==> config.mk <==
export PLATFORM = asap7
export DESIGN_NAME = uart_deser_gen_flat
export DESIGN_NICKNAME = d
export VERILOG_FILES = /design/src/rtl/uart_deser_gen_if.sv /design/src/rtl/uart_deser_gen.sv /design/src/flat_wrapper.sv
export SDC_FILE = /design/constraint.sdc
export NUM_CORES = 1
export LEC_CHECK = 0
export BUFFER_PORTS_ARGS = -buffer_cell BUFx2_ASAP7_75t_R
export CAP_MARGIN = 20
export CORE_MARGIN = 2
export CORE_UTILIZATION = 55
export CORNER = WC
export DETAILED_ROUTE_END_ITERATION = 8
export MAX_ROUTING_LAYER = M5
export PLACE_DENSITY = 0.84
export SETUP_SLACK_MARGIN = 15.0
export SLEW_MARGIN = 15
export SYNTH_ARGS = -nofsm -noshare
export SYNTH_HDL_FRONTEND = slang
export SYNTH_SLANG_ARGS = --single-unit
==> constraint.sdc <==
# times in ps, capacitances in fF
create_clock -name Clk -period 410 [get_ports Clk]
set_input_delay 61.5 -clock Clk [delete_from_list [all_inputs] [get_ports Clk]]
set_output_delay 61.5 -clock Clk [all_outputs]
set_load 0.5 [all_outputs]
==> src/rtl/uart_deser_gen_if.sv <==
// Parallel output channel of the deserializer: registered word plus a
// valid/ready handshake. The deserializer drives it through the master modport,
// and the consumer uses the slave modport.
interface uart_deser_gen_if #(
    parameter int DATA_WIDTH = 8
);
    logic [DATA_WIDTH-1:0] P_data;
    logic                  P_valid;
    logic                  P_ready;

    modport master (
        output P_data,
        output P_valid,
        input  P_ready
    );

    modport slave (
        input  P_data,
        input  P_valid,
        output P_ready
    );
endinterface

==> src/rtl/uart_deser_gen.sv <==
// uart_deser_gen: serial-to-parallel deserializer for UART frames.
// Shifts in one sampled bit per deser_en strobe after a frame_start. It
// publishes each completed word on a valid/ready channel and pulses overrun
// when an unconsumed word is overwritten.
// Optional feature: define UART_DESER_PARITY_EN to add parameter PAR_ODD and
// output par_bit, which is the parity of each completed word.
//
// state | meaning
// IDLE  | waiting for frame_start; strobes are ignored
// SHIFT | capturing data bits, one per deser_en cycle
module uart_deser_gen #(
    parameter int DATA_WIDTH = 8,
    parameter bit MSB_FIRST  = 1'b0
`ifdef UART_DESER_PARITY_EN
    ,
    parameter bit PAR_ODD    = 1'b0
`endif
) (
    input  logic                     Clk,
    input  logic                     Rst,
    input  logic                     sampled_bit,
    input  logic                     deser_en,
    input  logic                     frame_start,
    uart_deser_gen_if.master         out_if,
    output logic                     overrun,
    output logic                     busy
`ifdef UART_DESER_PARITY_EN
    ,
    output logic                     par_bit
`endif
);

    localparam int CNT_W = $clog2(DATA_WIDTH + 1);
    localparam logic [CNT_W-1:0] LAST_IDX = CNT_W'(DATA_WIDTH - 1);

    typedef enum logic {
        IDLE  = 1'b0,
        SHIFT = 1'b1
    } state_t;

    state_t                state;
    state_t                state_next;
    logic [CNT_W-1:0]      bit_cnt;
    logic [DATA_WIDTH-1:0] shift_reg;
    logic [DATA_WIDTH-1:0] shift_next;
    logic [DATA_WIDTH-1:0] data_q;
    logic                  valid_q;
    logic                  take_bit;
    logic                  word_done;
    logic                  handshake;

    assign out_if.P_data  = data_q;
    assign out_if.P_valid = valid_q;
    assign handshake      = valid_q & out_if.P_ready;

    // State register.
    always_ff @(posedge Clk or negedge Rst) begin
        if (!Rst) begin
            state <= IDLE;
        end else begin
            state <= state_next;
        end
    end

    // Next state and capture strobes. If frame_start and deser_en are high
    // together, frame_start wins and the bit is dropped.
    always_comb begin
        state_next = state;
        take_bit   = 1'b0;
        word_done  = 1'b0;
        case (state)
            IDLE: begin
                if (frame_start) begin
                    state_next = SHIFT;
                end
            end
            SHIFT: begin
                if (!frame_start && deser_en) begin
                    take_bit = 1'b1;
                    if (bit_cnt == LAST_IDX) begin
                        word_done  = 1'b1;
                        state_next = IDLE;
                    end
                end
            end
            default: begin
                state_next = IDLE;
            end
        endcase
    end

    // Shift register value including the incoming bit. In LSB-first mode,
    // bits enter at the top and march down, so the first bit ends in bit 0.
    always_comb begin
        shift_next = shift_reg;
        if (MSB_FIRST) begin
            shift_next = {shift_reg[DATA_WIDTH-2:0], sampled_bit};
        end else begin
            shift_next = {sampled_bit, shift_reg[DATA_WIDTH-1:1]};
        end
    end

    // Bit counter and partial-word storage. Both clear on a new frame and
    // after each completed word.
    always_ff @(posedge Clk or negedge Rst) begin
        if (!Rst) begin
            bit_cnt   <= '0;
            shift_reg <= '0;
        end else if (frame_start) begin
            bit_cnt   <= '0;
            shift_reg <= '0;
        end else if (take_bit) begin
            if (word_done) begin
                bit_cnt   <= '0;
                shift_reg <= '0;
            end else begin
                bit_cnt   <= bit_cnt + CNT_W'(1);
                shift_reg <= shift_next;
            end
        end
    end

    // Output word, valid flag, and overrun pulse. A completion always wins
    // over a same-cycle handshake, so the new word stays valid.
    always_ff @(posedge Clk or negedge Rst) begin
        if (!Rst) begin
            data_q  <= '0;
            valid_q <= 1'b0;
            overrun <= 1'b0;
        end else begin
            overrun <= word_done & valid_q & ~out_if.P_ready;
            if (word_done) begin
                data_q  <= shift_next;
                valid_q <= 1'b1;
            end else if (handshake) begin
                valid_q <= 1'b0;
            end
        end
    end

    // busy is registered from the next state, so it tracks state exactly.
    always_ff @(posedge Clk or negedge Rst) begin
        if (!Rst) begin
            busy <= 1'b0;
        end else begin
            busy <= (state_next == SHIFT);
        end
    end

`ifdef UART_DESER_PARITY_EN
    // Parity of the completed word, loaded together with P_data.
    always_ff @(posedge Clk or negedge Rst) begin
        if (!Rst) begin
            par_bit <= 1'b0;
        end else if (word_done) begin
            par_bit <= (^shift_next) ^ PAR_ODD;
        end
    end
`endif

endmodule

==> src/flat_wrapper.sv <==
// flat-port wrapper written by rule: the top's interface ports become plain ports
module uart_deser_gen_flat 
#(
    parameter int DATA_WIDTH = 8,
    parameter bit MSB_FIRST  = 1'b0

)
  (Clk, Rst, sampled_bit, deser_en, frame_start, overrun, busy, out_if_P_data, out_if_P_valid, out_if_P_ready);
  uart_deser_gen_if #(.DATA_WIDTH(DATA_WIDTH)) out_if_i ();
  input  logic Clk;
  input  logic Rst;
  input  logic sampled_bit;
  input  logic deser_en;
  input  logic frame_start;
  output logic overrun;
  output logic busy;
  output wire logic [$bits(out_if_i.P_data)-1:0] out_if_P_data;
  output wire logic [$bits(out_if_i.P_valid)-1:0] out_if_P_valid;
  input wire logic [$bits(out_if_i.P_ready)-1:0] out_if_P_ready;
  assign out_if_P_data = out_if_i.P_data;
  assign out_if_P_valid = out_if_i.P_valid;
  assign out_if_i.P_ready = out_if_P_ready;
  uart_deser_gen #(.DATA_WIDTH(DATA_WIDTH), .MSB_FIRST(MSB_FIRST)) u_core (.Clk(Clk), .Rst(Rst), .sampled_bit(sampled_bit), .deser_en(deser_en), .frame_start(frame_start), .out_if(out_if_i), .overrun(overrun), .busy(busy));
endmodule
Word level (Yosys, flattened, before mapping)
Index checks and enable logic that the tools add are counted.

Flip-flop bits (word level): 23. Input port bits: 6.

$add $sub $neg: 1. Equal/unequal tests: 1. Mux-type cells: 17. Bitwise gates (word level): 5. Reduce and logical (&&, ||, !) cells: 4.

Operators with widths (count): $mux W8 (3); $mux W4 (3); $mux W1 (10); $add A4 B1 Y4 const B (1); $eq A4 B3 Y1 const B (1); $reduce_bool A2 Y1 (2); $and A1 B1 Y1 (3); $not A1 Y1 (2); $pmux W1 S2 (1); $logic_and A1 B1 Y1 (1); $logic_not A1 Y1 (1).

Logic depth before layout (Yosys ltp)
Gate-level depths: netlist of run 1.

Depth in word-level cells: 7. Mapped depth: 5. Gate-level depth less buffers: 4.

Worst setup path after synthesis of run 1
Ideal clock, no wire load.

Path kind: register to register. From: reg u_core.bit_cnt[0]. To: reg u_core.data_q[1], in the netlist u_core.out_if.P_data[1]. Library setup time: 37.7 ps. Data arrival time: 324.8 ps. Data required time: 372.3 ps. Setup slack: 47.5 ps. Cell stages (with the launch flop): 6. Buffers on the path: 1. Period minus slack after synthesis: 362.5 ps. Cell sequence: DFFASRHQNx1 > OR3x1 > OR5x1 > BUFx6f > AND2x2 > AOI21x1.

Word-level cells in the longest chain between the ends: 4.

RTL lines: start: declaration (RTL line uart_deser_gen.sv:43) `logic [CNT_W-1:0] bit_cnt;`; start signal: assignment (RTL line uart_deser_gen.sv:117) `bit_cnt <= bit_cnt + CNT_W'(1);`; $eq A4 B3 Y1 (RTL line uart_deser_gen.sv:80) `if (bit_cnt == LAST_IDX) begin`; $mux W1 (RTL line uart_deser_gen.sv:80); $mux W1 (RTL line uart_deser_gen.sv:78) `if (!frame_start && deser_en) begin`; $mux W1 (RTL line uart_deser_gen.sv:71) `case (state)`; end signal: assignment (RTL line uart_deser_gen.sv:133) `data_q <= shift_next;`; end: declaration (RTL line uart_deser_gen.sv:46) `logic [DATA_WIDTH-1:0] data_q;`.

No other way between the ends. A chain may end at the register's enable or synchronous reset.

Worst setup path after layout of run 1
From: reg u_core.bit_cnt[0]. To: reg u_core.data_q[6], in the netlist u_core.out_if.P_data[6].

Same word-level chain as after synthesis.

==> results.cfg, run 1 <==
[cts]
clock_latency_ps = 71
cts_num_sinks = 22
path_clk_slew_ps = 59
cts_buffers = 3
cts_tree = done
cts_buffer_depth = 2
root_buffer = BUFx2
h-tree-depth = 1

[critical_path]
path_class = flip-flop to flip-flop
worstPathRequired_ps = 452
cp_num_buf_inv = 0
cp_cell_sequence = OR3x1 > OR5x2 > AND2x2 > AOI21x1
reg2reg_slack_ps = 25
critical-path-top-delay-family = simple AND/OR/NAND/NOR gates
worstReg2RegEnd = u_core.out_if.P_data[6]
reg2reg_depth = 4
cp_slowest_cell = OR5x2
arrival_ps = 427
slowest_delay_ps = 117
startpoint_type = flip-flop
end_kind = flip-flop
r2r_start = u_core.bit_cnt[0]
crit_start = u_core.bit_cnt[0]
crit_fanout = 10

[min_path]
hold_end = u_core.overrun
holdCritPathClass = primary input to flip-flop
hold_depth = 3
holdCritStartpoint = out_if_P_ready

[layout]
nNetsFinal = 141
antenna_cells = 0
synthToLayoutAreaGrowth_pct = 22.1
n_fill_cell = 136
post_route_cells_drive_above_1_share = 0.299
largest_reg_flops = 8

[global_routing]
grt_pass1_wl_um = 426
grt_max_degree = 23
grt.overflow.total = 0
grt.total_usage = 0.0501
grt_pass1_vias = 904

[floorplanning]
die_area_um2 = 83.7
core_um2 = 24.7
die_h_um = 9.15
pin_count = 17
num_rows = 18
die_w_um = 9.15
initial_core_util = 0.592

[synthesis]
yosysSeqAreaShare = 0.571
syn_inst = 94
syn_avg_cell_area_um2 = 0.155
synthTopCellsByArea = DFFASRHQNx1, AOI21x1, OR3x1, INVx1, AND2x2
synth_top_area_frac = 0.571
syn_area_um2 = 14.6
yosysWarningCount = 1
yosys.area.top_type = DFFASRHQNx1
synth_cell_type_count = 21
ys_ff_latch = 22

[placement]
port_buffers = 16
gp_congestion = 0.527
dpl.hpwl_um = 201

[sta]
fmax_mhz = 2600
worst_pin_slew_ps = 143
slew_viol_final = 0
max_slew_margin = 0.554
setup_tns_ps = 0
fin_crit_sh = 0.939
skew_ps = 7.58
rsz0062_at_grt = false
fin_crit_ps = 385
whs_ps = 12.4
setup_violations = 0
hold_viol = 0

[detailed_routing]
detail-route-antenna-nets = 0
wl_um = 257
remaining_drc_errors = 0
drtIter0Drc = 21
wl_per_cell_um = 1.51
first_pass_iters = 2
viasPerCell = 5.62
via_count = 956

[power]
p_leak_nw = 179
p_per_area_nw_per_um2 = 3730
worst_ir_drop_vdd_mv = 2.11

[flow_run]
maxCapViolCount = 0

[outcome]
outcome = completed
[worst max path at each step]
stage	endpoint	slack [ps]	cells after the start
after floorplan	u_core.out_if.P_data[1]	47	5
after global placement	u_core.out_if.P_data[6]	30	4
after detailed placement	u_core.out_if.P_data[4]	17	4
after CTS	u_core.out_if.P_data[1]	22	4
after global routing	u_core.out_if.P_data[4]	16	4
final	u_core.out_if.P_data[6]	25	4
[final cells by class]
| class | instances | area [um2] | share of cell area |
|---|---|---|---|
| clock buffers | 3 | 0.219 | 0.0123 |
| clock inverters | 1 | 0.0729 | 0.00409 |
| inverters | 17 | 0.744 | 0.0417 |
| multi-input cells | 49 | 4.97 | 0.279 |
| flip-flops and latches | 22 | 8.34 | 0.468 |
| well taps | 36 | 1.05 | 0.0589 |
| tie cells | 22 | 0.962 | 0.0540 |
| repair buffers | 20 | 1.46 | 0.0818 |
[per-layer routing]
layer,GRT usage,vias up,wire (um)
M1,-,355,-
M2,0.0768,522,85
M3,0.0739,63,127
M4,0.0165,16,26
M5,0.0215,0,17
M6,-,0,0
M7,-,-,0
[timing repair]
action / in CTS / in global routing
hold buffers: 0 / 1
endpoints found under the setup margin: 5 / 4
resized for setup: 1 / 0
setup buffers: 0 / 2
endpoints found under the hold margin: 0 / 2
[cells by family (layout without fill, tap and decap cells)]
group,count (synthesis),in the layout,synth area share
other,1,22,0.00300
XOR/XNOR,1,1,0.0110
AND/OR/NAND/NOR,29,29,0.182
buffers and inverters,22,41,0.0859
flip-flops,22,22,0.571
AO/OA/AOI/OAI,19,19,0.147
[cells in the mapped netlist (all sizes together)]
library cell / instances
NOR2: 2
OA211: 1
INV: 17
OAI22: 1
BUF: 5
OR4: 1
NAND2: 1
AO21: 3
OR5: 1
DFFASRHQN: 22
OA21: 1
AOI21: 7
TIEHI: 1
XOR2: 1
OR3: 9
OR2: 2
AND2: 9
AND3: 4
OAI21: 6
[worst reg2reg max path: cells and delay by family (launching register included)]
family	cells	stage delay, ps
simple gates	3	226
flops	1	110
compound gates	1	20
[layout by cell type, fill, tap and decap left out, drive strengths merged]
cell type,count
OAI21,6
AND2,9
AO21,3
INV,18
OA211,1
AOI21,7
OR3,9
TIEHI,22
NAND2,1
OR2,2
AND3,4
BUF,23
OA21,1
NOR2,2
XOR2,1
DFFASRHQN,22
OR5,1
OAI22,1
OR4,1
[where the power goes]
group / switching [mW] / internal [mW] / total [mW]
combinational: 0.00518 / 0.00297 / 0.00828
sequential: 0.000909 / 0.0353 / 0.0363
clock: 0.0151 / 0.00680 / 0.0219
total: 0.0212 / 0.0451 / 0.0665
[through the flow]
step | power (mW) | worst slack [ps] | area, um2 | instances | util
finish | 0.0665 | 24.8 | 17.8 | 170 | 0.722
global route | 0.0690 | 16.4 | 17.8 | 170 | 0.722
CTS | 0.0663 | 21.5 | 17.6 | 167 | 0.713
detailed placement | 0.0453 | 17.0 | 17.3 | 163 | 0.701
global placement | 0.0450 | 29.6 | 17.3 | 163 | 0.701
floorplan | 0.0431 | 47.5 | 15.5 | 115 | -
Power figures use the tool's default switching activity.
==> run 2, diff against run 1 <==
--- a/config.mk
+++ b/config.mk
@@ -7,12 +7,14 @@
 export LEC_CHECK = 0
 export BUFFER_PORTS_ARGS = -buffer_cell BUFx2_ASAP7_75t_R
 export CAP_MARGIN = 20
+export CELL_PAD_IN_SITES_DETAIL_PLACEMENT = 0
+export CELL_PAD_IN_SITES_GLOBAL_PLACEMENT = 1
 export CORE_MARGIN = 2
-export CORE_UTILIZATION = 55
+export CORE_UTILIZATION = 48
 export CORNER = WC
 export DETAILED_ROUTE_END_ITERATION = 8
 export MAX_ROUTING_LAYER = M5
-export PLACE_DENSITY = 0.84
+export PLACE_DENSITY = 0.88
 export SETUP_SLACK_MARGIN = 15.0
 export SLEW_MARGIN = 15
 export SYNTH_ARGS = -nofsm -noshare
==> constraint.sdc (replaced) <==
# times in ps, capacitances in fF
create_clock -name Clk -period 500 [get_ports Clk]
set_input_delay 75 -clock Clk [delete_from_list [all_inputs] [get_ports Clk]]
set_output_delay 75 -clock Clk [all_outputs]
set_load 0.5 [all_outputs]
==> run 2 against run 1 <==
Net effect: die area increased by 8.1%; non-clock buffer count decreased by 4; via count decreased by 6.7%; sequential share of layout area increased by 0.39 points; critical path type unchanged; critical endpoint unchanged; largest power group unchanged.
==> results.cfg, run 2 (synthesized netlist as in run 1, its figures left out) <==
[critical_path]
slowest_delay_ps = 122
end_kind = flip-flop
cp_slowest_cell = DFFASRHQNx1
startpoint_type = flip-flop
crit_fanout = 10
arrival_ps = 447
crit_start = u_core.bit_cnt[0]
cp_cell_sequence = OR3x1 > OR5x1 > AND2x2 > AOI21x1
reg2reg_depth = 4
critical-path-top-delay-family = simple AND/OR/NAND/NOR gates
r2r_start = u_core.bit_cnt[0]
cp_num_buf_inv = 0
worstPathRequired_ps = 543
worst-path-stages = 4
path_class = flip-flop to flip-flop

[cts]
hold_buffers = 0
post_cts_resized = 0
cts_buffers = 3
root_buffer = BUFx2
path_clk_slew_ps = 55
postCtsSetupBuffers = 0
cts_buffer_depth = 2
h-tree-depth = 1
cts_num_sinks = 22
clock_latency_ps = 70
cts_tree = done

[detailed_routing]
via_count = 892
drtIter0Drc = 23
first_pass_iters = 3
wl_um = 231
detail-route-antenna-nets = 0
viasPerCell = 5.31
wl_per_cell_um = 1.38
remaining_drc_errors = 0

[floorplanning]
die_area_um2 = 90.5
pin_count = 17
num_rows = 19
core_um2 = 28.0
initial_core_util = 0.522
die_w_um = 9.51
die_h_um = 9.51

[sta]
slew_viol_final = 0
fin_crit_sh = 0.808
hold_viol = 0
setup_violations = 0
rsz0062_at_grt = false
fin_ws_ps = 95.9
fmax_mhz = 2470
skew_ps = 6.63
worst_pin_slew_ps = 149
max_slew_margin = 0.534
fin_crit_ps = 404
setup_tns_ps = 0

[power]
worst_ir_drop_vdd_mv = 1.89
power_uw = 57.8
p_per_area_nw_per_um2 = 3270
p_leak_nw = 176

[layout]
mostFrequentLayoutCells = DFFASRHQNx1, TIEHIx1, BUFx2
synthToLayoutAreaGrowth_pct = 21.1
post_route_cells_drive_above_1_share = 0.269
nNetsFinal = 137
antenna_cells = 0
largest_reg_flops = 8

[placement]
gp_congestion = 0.510
place_ws_ps = 101
dpl.hpwl_um = 182
port_buffers = 16

[global_routing]
grt_busiest_layer = M2
grt.overflow.total = 0
grt_max_degree = 23
grt_pass1_vias = 849
grt_pass1_wl_um = 384
grt_util_m3 = 0.0638
grt.total_usage = 0.0444
grt_util_m4 = 0.0181
m2_usage = 0.0688

[min_path]
holdCritPathClass = primary input to asynchronous set/reset pin

[flow_run]
maxCapViolCount = 0

[outcome]
outcome = completed
run 2: cell count changes in the layout (fill, tap and decap cells not counted):
cell | previous run | this run
BUFx2 | 23 | 19
BUFx8 | 0 | 1
INVx3 | 1 | 0
OR5x1 | 0 | 1
OR5x2 | 1 | 0
run 2: path summary, 6_finish.rpt:
path                       slack [ps]                 endpoint
hold reg to reg                    84  u_core.out_if.P_data[0]
hold / removal                     15        u_core.bit_cnt[0]
max in group asynchronous         444  u_core.out_if.P_data[7]
min in group Clk                   24           u_core.overrun
setup reg to reg                   96  u_core.out_if.P_data[6]
setup / recovery                   96  u_core.out_if.P_data[6]
run 2: metrics by stage:
step	util	std cells	area (um2)	hold slack, ps
floorplan	-	115	15.5	46.8
detailed placement	0.618	164	17.3	84.0
CTS	0.632	168	17.7	15.6
global placement	0.618	164	17.3	84.1
finish	0.632	168	17.7	14.8
global route	0.632	168	17.7	11.5
run 2: where the power goes:
group | switching, mW | internal [mW] | leakage (nW)
logic | 0.00387 | 0.00207 | 119
registers | 0.000888 | 0.0290 | 51.0
clock network | 0.0118 | 0.0101 | 6.13
run 2: final cells by class:
cell class / instances / area (um2)
tie cells: 22 / 0.962
flip-flops and latches: 22 / 8.34
clock buffers: 4 / 0.394
multi-input cells: 49 / 4.96
inverters: 17 / 0.744
repair buffers: 16 / 1.17
well taps: 38 / 1.11
fillers: 147 / 10.3
run 2: layer usage:
layer  routed length (um)  vias to the layer above
M2                     88                      491
M6                      0                        0
M5                     14                        0
M4                     17                       18
M7                      0                        -
M1                      -                      347
M3                    111                       36
==> run 3, diff against run 2 <==
--- a/config.mk
+++ b/config.mk
@@ -10,11 +10,11 @@
 export CELL_PAD_IN_SITES_DETAIL_PLACEMENT = 0
 export CELL_PAD_IN_SITES_GLOBAL_PLACEMENT = 1
 export CORE_MARGIN = 2
-export CORE_UTILIZATION = 48
+export CORE_UTILIZATION = 41
 export CORNER = WC
 export DETAILED_ROUTE_END_ITERATION = 8
 export MAX_ROUTING_LAYER = M5
-export PLACE_DENSITY = 0.88
+export PLACE_DENSITY = 0.81
 export SETUP_SLACK_MARGIN = 15.0
 export SLEW_MARGIN = 15
 export SYNTH_ARGS = -nofsm -noshare
==> constraint.sdc (replaced) <==
# times in ps, capacitances in fF
create_clock -name Clk -period 325 [get_ports Clk]
set_input_delay 48.75 -clock Clk [delete_from_list [all_inputs] [get_ports Clk]]
set_output_delay 48.75 -clock Clk [all_outputs]
set_load 0.5 [all_outputs]
==> run 3 against run 2 <==
Net effect: the flow now finishes with violations (setup timing); clock power rose by 28%; register-to-register slack got worse by 110 ps; sequential cell count did not move; non-clock buffer count rose by 18; critical path depth rose by 1; via count rose by 8.5%; fmax rose by 19%; clock skew rose by 2.2 ps.
==> results.cfg, run 3 (synthesized netlist as in run 1, its figures left out) <==
[cts]
clock_latency_ps = 72
h-tree-depth = 1
cts_tree = done
cts_buffer_depth = 2
cts_num_sinks = 22
path_clk_slew_ps = 63
root_buffer = BUFx2
cts_buffers = 3

[layout]
multiInputGateArea_um2 = 5.10
synthToLayoutAreaGrowth_pct = 32.6
n_fill_cell = 180
final_common_cell = BUFx2
largest_reg_flops = 8
fin_area_um2 = 19.3
antenna_cells = 0
mostFrequentLayoutCells = BUFx2, DFFASRHQNx1, TIEHIx1
finalNonFillerCells = 190
post_route_cells_drive_above_1_share = 0.365
nNetsFinal = 155
register_area_um2 = 8.34

[critical_path]
cp_slowest_cell = DFFASRHQNx1
cp_cell_sequence = OR3x1 > OR5x1 > BUFx6f > AND2x2 > AOI21x1
reg2reg_depth = 5
arrival_ps = 386
r2r_start = u_core.bit_cnt[1]
reg2reg_slack_ps = -14
crit_start = u_core.bit_cnt[1]
crit_end = u_core.out_if.P_data[4]
worstPathRequired_ps = 371
cp_num_buf_inv = 1
critical-path-top-delay-family = simple AND/OR/NAND/NOR gates
path_class = flip-flop to flip-flop
worstReg2RegEnd = u_core.out_if.P_data[4]
crit_fanout = 9
slowest_delay_ps = 107
worst-path-stages = 5
startpoint_type = flip-flop
end_kind = flip-flop

[sta]
worst_pin_slew_ps = 150
slew_viol_final = 0
fin_crit_ps = 339
fin_ws_ps = -14.4
setup_violations = 9
max_slew_margin = 0.530
skew_ps = 8.82
fmax_mhz = 2950
rsz0062_at_grt = true
fin_crit_sh = 1.04
hold_viol = 0
setup_tns_ps = -107

[floorplanning]
die_h_um = 9.97
pin_count = 17
die_area_um2 = 99.3
core_um2 = 33.4
initial_core_util = 0.437
num_rows = 21
die_w_um = 9.97

[global_routing]
grt_pass1_wl_um = 432
grt.overflow.total = 0
grt.total_usage = 0.0434
grt_pass1_vias = 956
grt_max_degree = 23

[detailed_routing]
wl_um = 254
viasPerCell = 5.09
wl_m2_um = 93
via_count = 968
drtIter0Drc = 15
wl_m4_um = 24
detail-route-antenna-nets = 0
wl_m3_um = 130
remaining_drc_errors = 0
first_pass_iters = 2
wl_per_cell_um = 1.34

[placement]
dp.cells = 180
place_ws_ps = -11.0
gp_congestion = 0.529
port_buffers = 16
dpl.hpwl_um = 200
place_area_um2 = 18.4

[outcome]
outcome = finished with violations
violations = setup timing

[power]
power_uw = 85.5
p_per_area_nw_per_um2 = 4420
worst_ir_drop_vdd_mv = 3.54
p_leak_nw = 213

[min_path]
holdCritPathClass = primary input to asynchronous set/reset pin

[flow_run]
maxCapViolCount = 0
-- run 3: changes by cell type in the layout (fill, tap and decap cells not counted) --
cell	change
NOR2x1	-1
NOR2x2	+1
BUFx8	-1
OR2x2	-1
OR2x6	+1
BUFx6f	+2
BUFx2	+12
INVx3	+1
BUFx3	+4
-- run 3: layout make-up --
cell class | instances | share of cell area
timing repair buffer | 34 | 0.139
sequential | 22 | 0.431
inverter | 17 | 0.0384
tap | 42 | 0.0633
tie | 22 | 0.0497
clock buffer | 3 | 0.0113
multi-input combinational | 49 | 0.264
clock inverter | 1 | 0.00377
-- run 3: through the flow --
step,hold slack [ps],util
finish,6.07,0.580
floorplan,20.5,-
global placement,79.3,0.550
global route,9.58,0.580
detailed placement,80.7,0.550
CTS,9.06,0.574
-- run 3: metal layers --
metal / share of wire / up-vias / track usage
M7: 0 / - / -
M6: 0 / 0 / -
M5: 0.024 / 0 / 0.00911
M4: 0.094 / 10 / 0.0191
M3: 0.51 / 44 / 0.0686
M2: 0.37 / 531 / 0.0654
M1: - / 383 / -
-- run 3: how the worst min path moves through the flow --
stage | endpoint | cells past startpoint | slack (ps) | startpoint
2_1_floorplan | u_core.bit_cnt[0] | 0 | 21 | Rst
3_3_place_gp | u_core.overrun | 1 | 79 | Rst
5_1_grt | u_core.overrun | 2 | 10 | Rst
4_1_cts | u_core.out_if.P_valid | 2 | 9 | Rst
6_report | u_core.overrun | 2 | 6 | Rst
3_5_place_dp | u_core.out_if.P_valid | 1 | 81 | Rst
-- run 3: power by group --
group          switching [mW]  total, mW  internal (mW)
sequential            0.00110     0.0457         0.0446
combinational         0.00676     0.0116        0.00470
clock                  0.0196     0.0281        0.00857
-- run 3: repair_timing --
| item | CTS | global route |
|---|---|---|
| hold endpoints to repair | 24 | 0 |
| pin swaps | 4 | 0 |
| resized for setup | 3 | 3 |
| setup endpoints to repair | 16 | 19 |
| setup buffers | 2 | 1 |
| hold buffers | 3 | 0 |
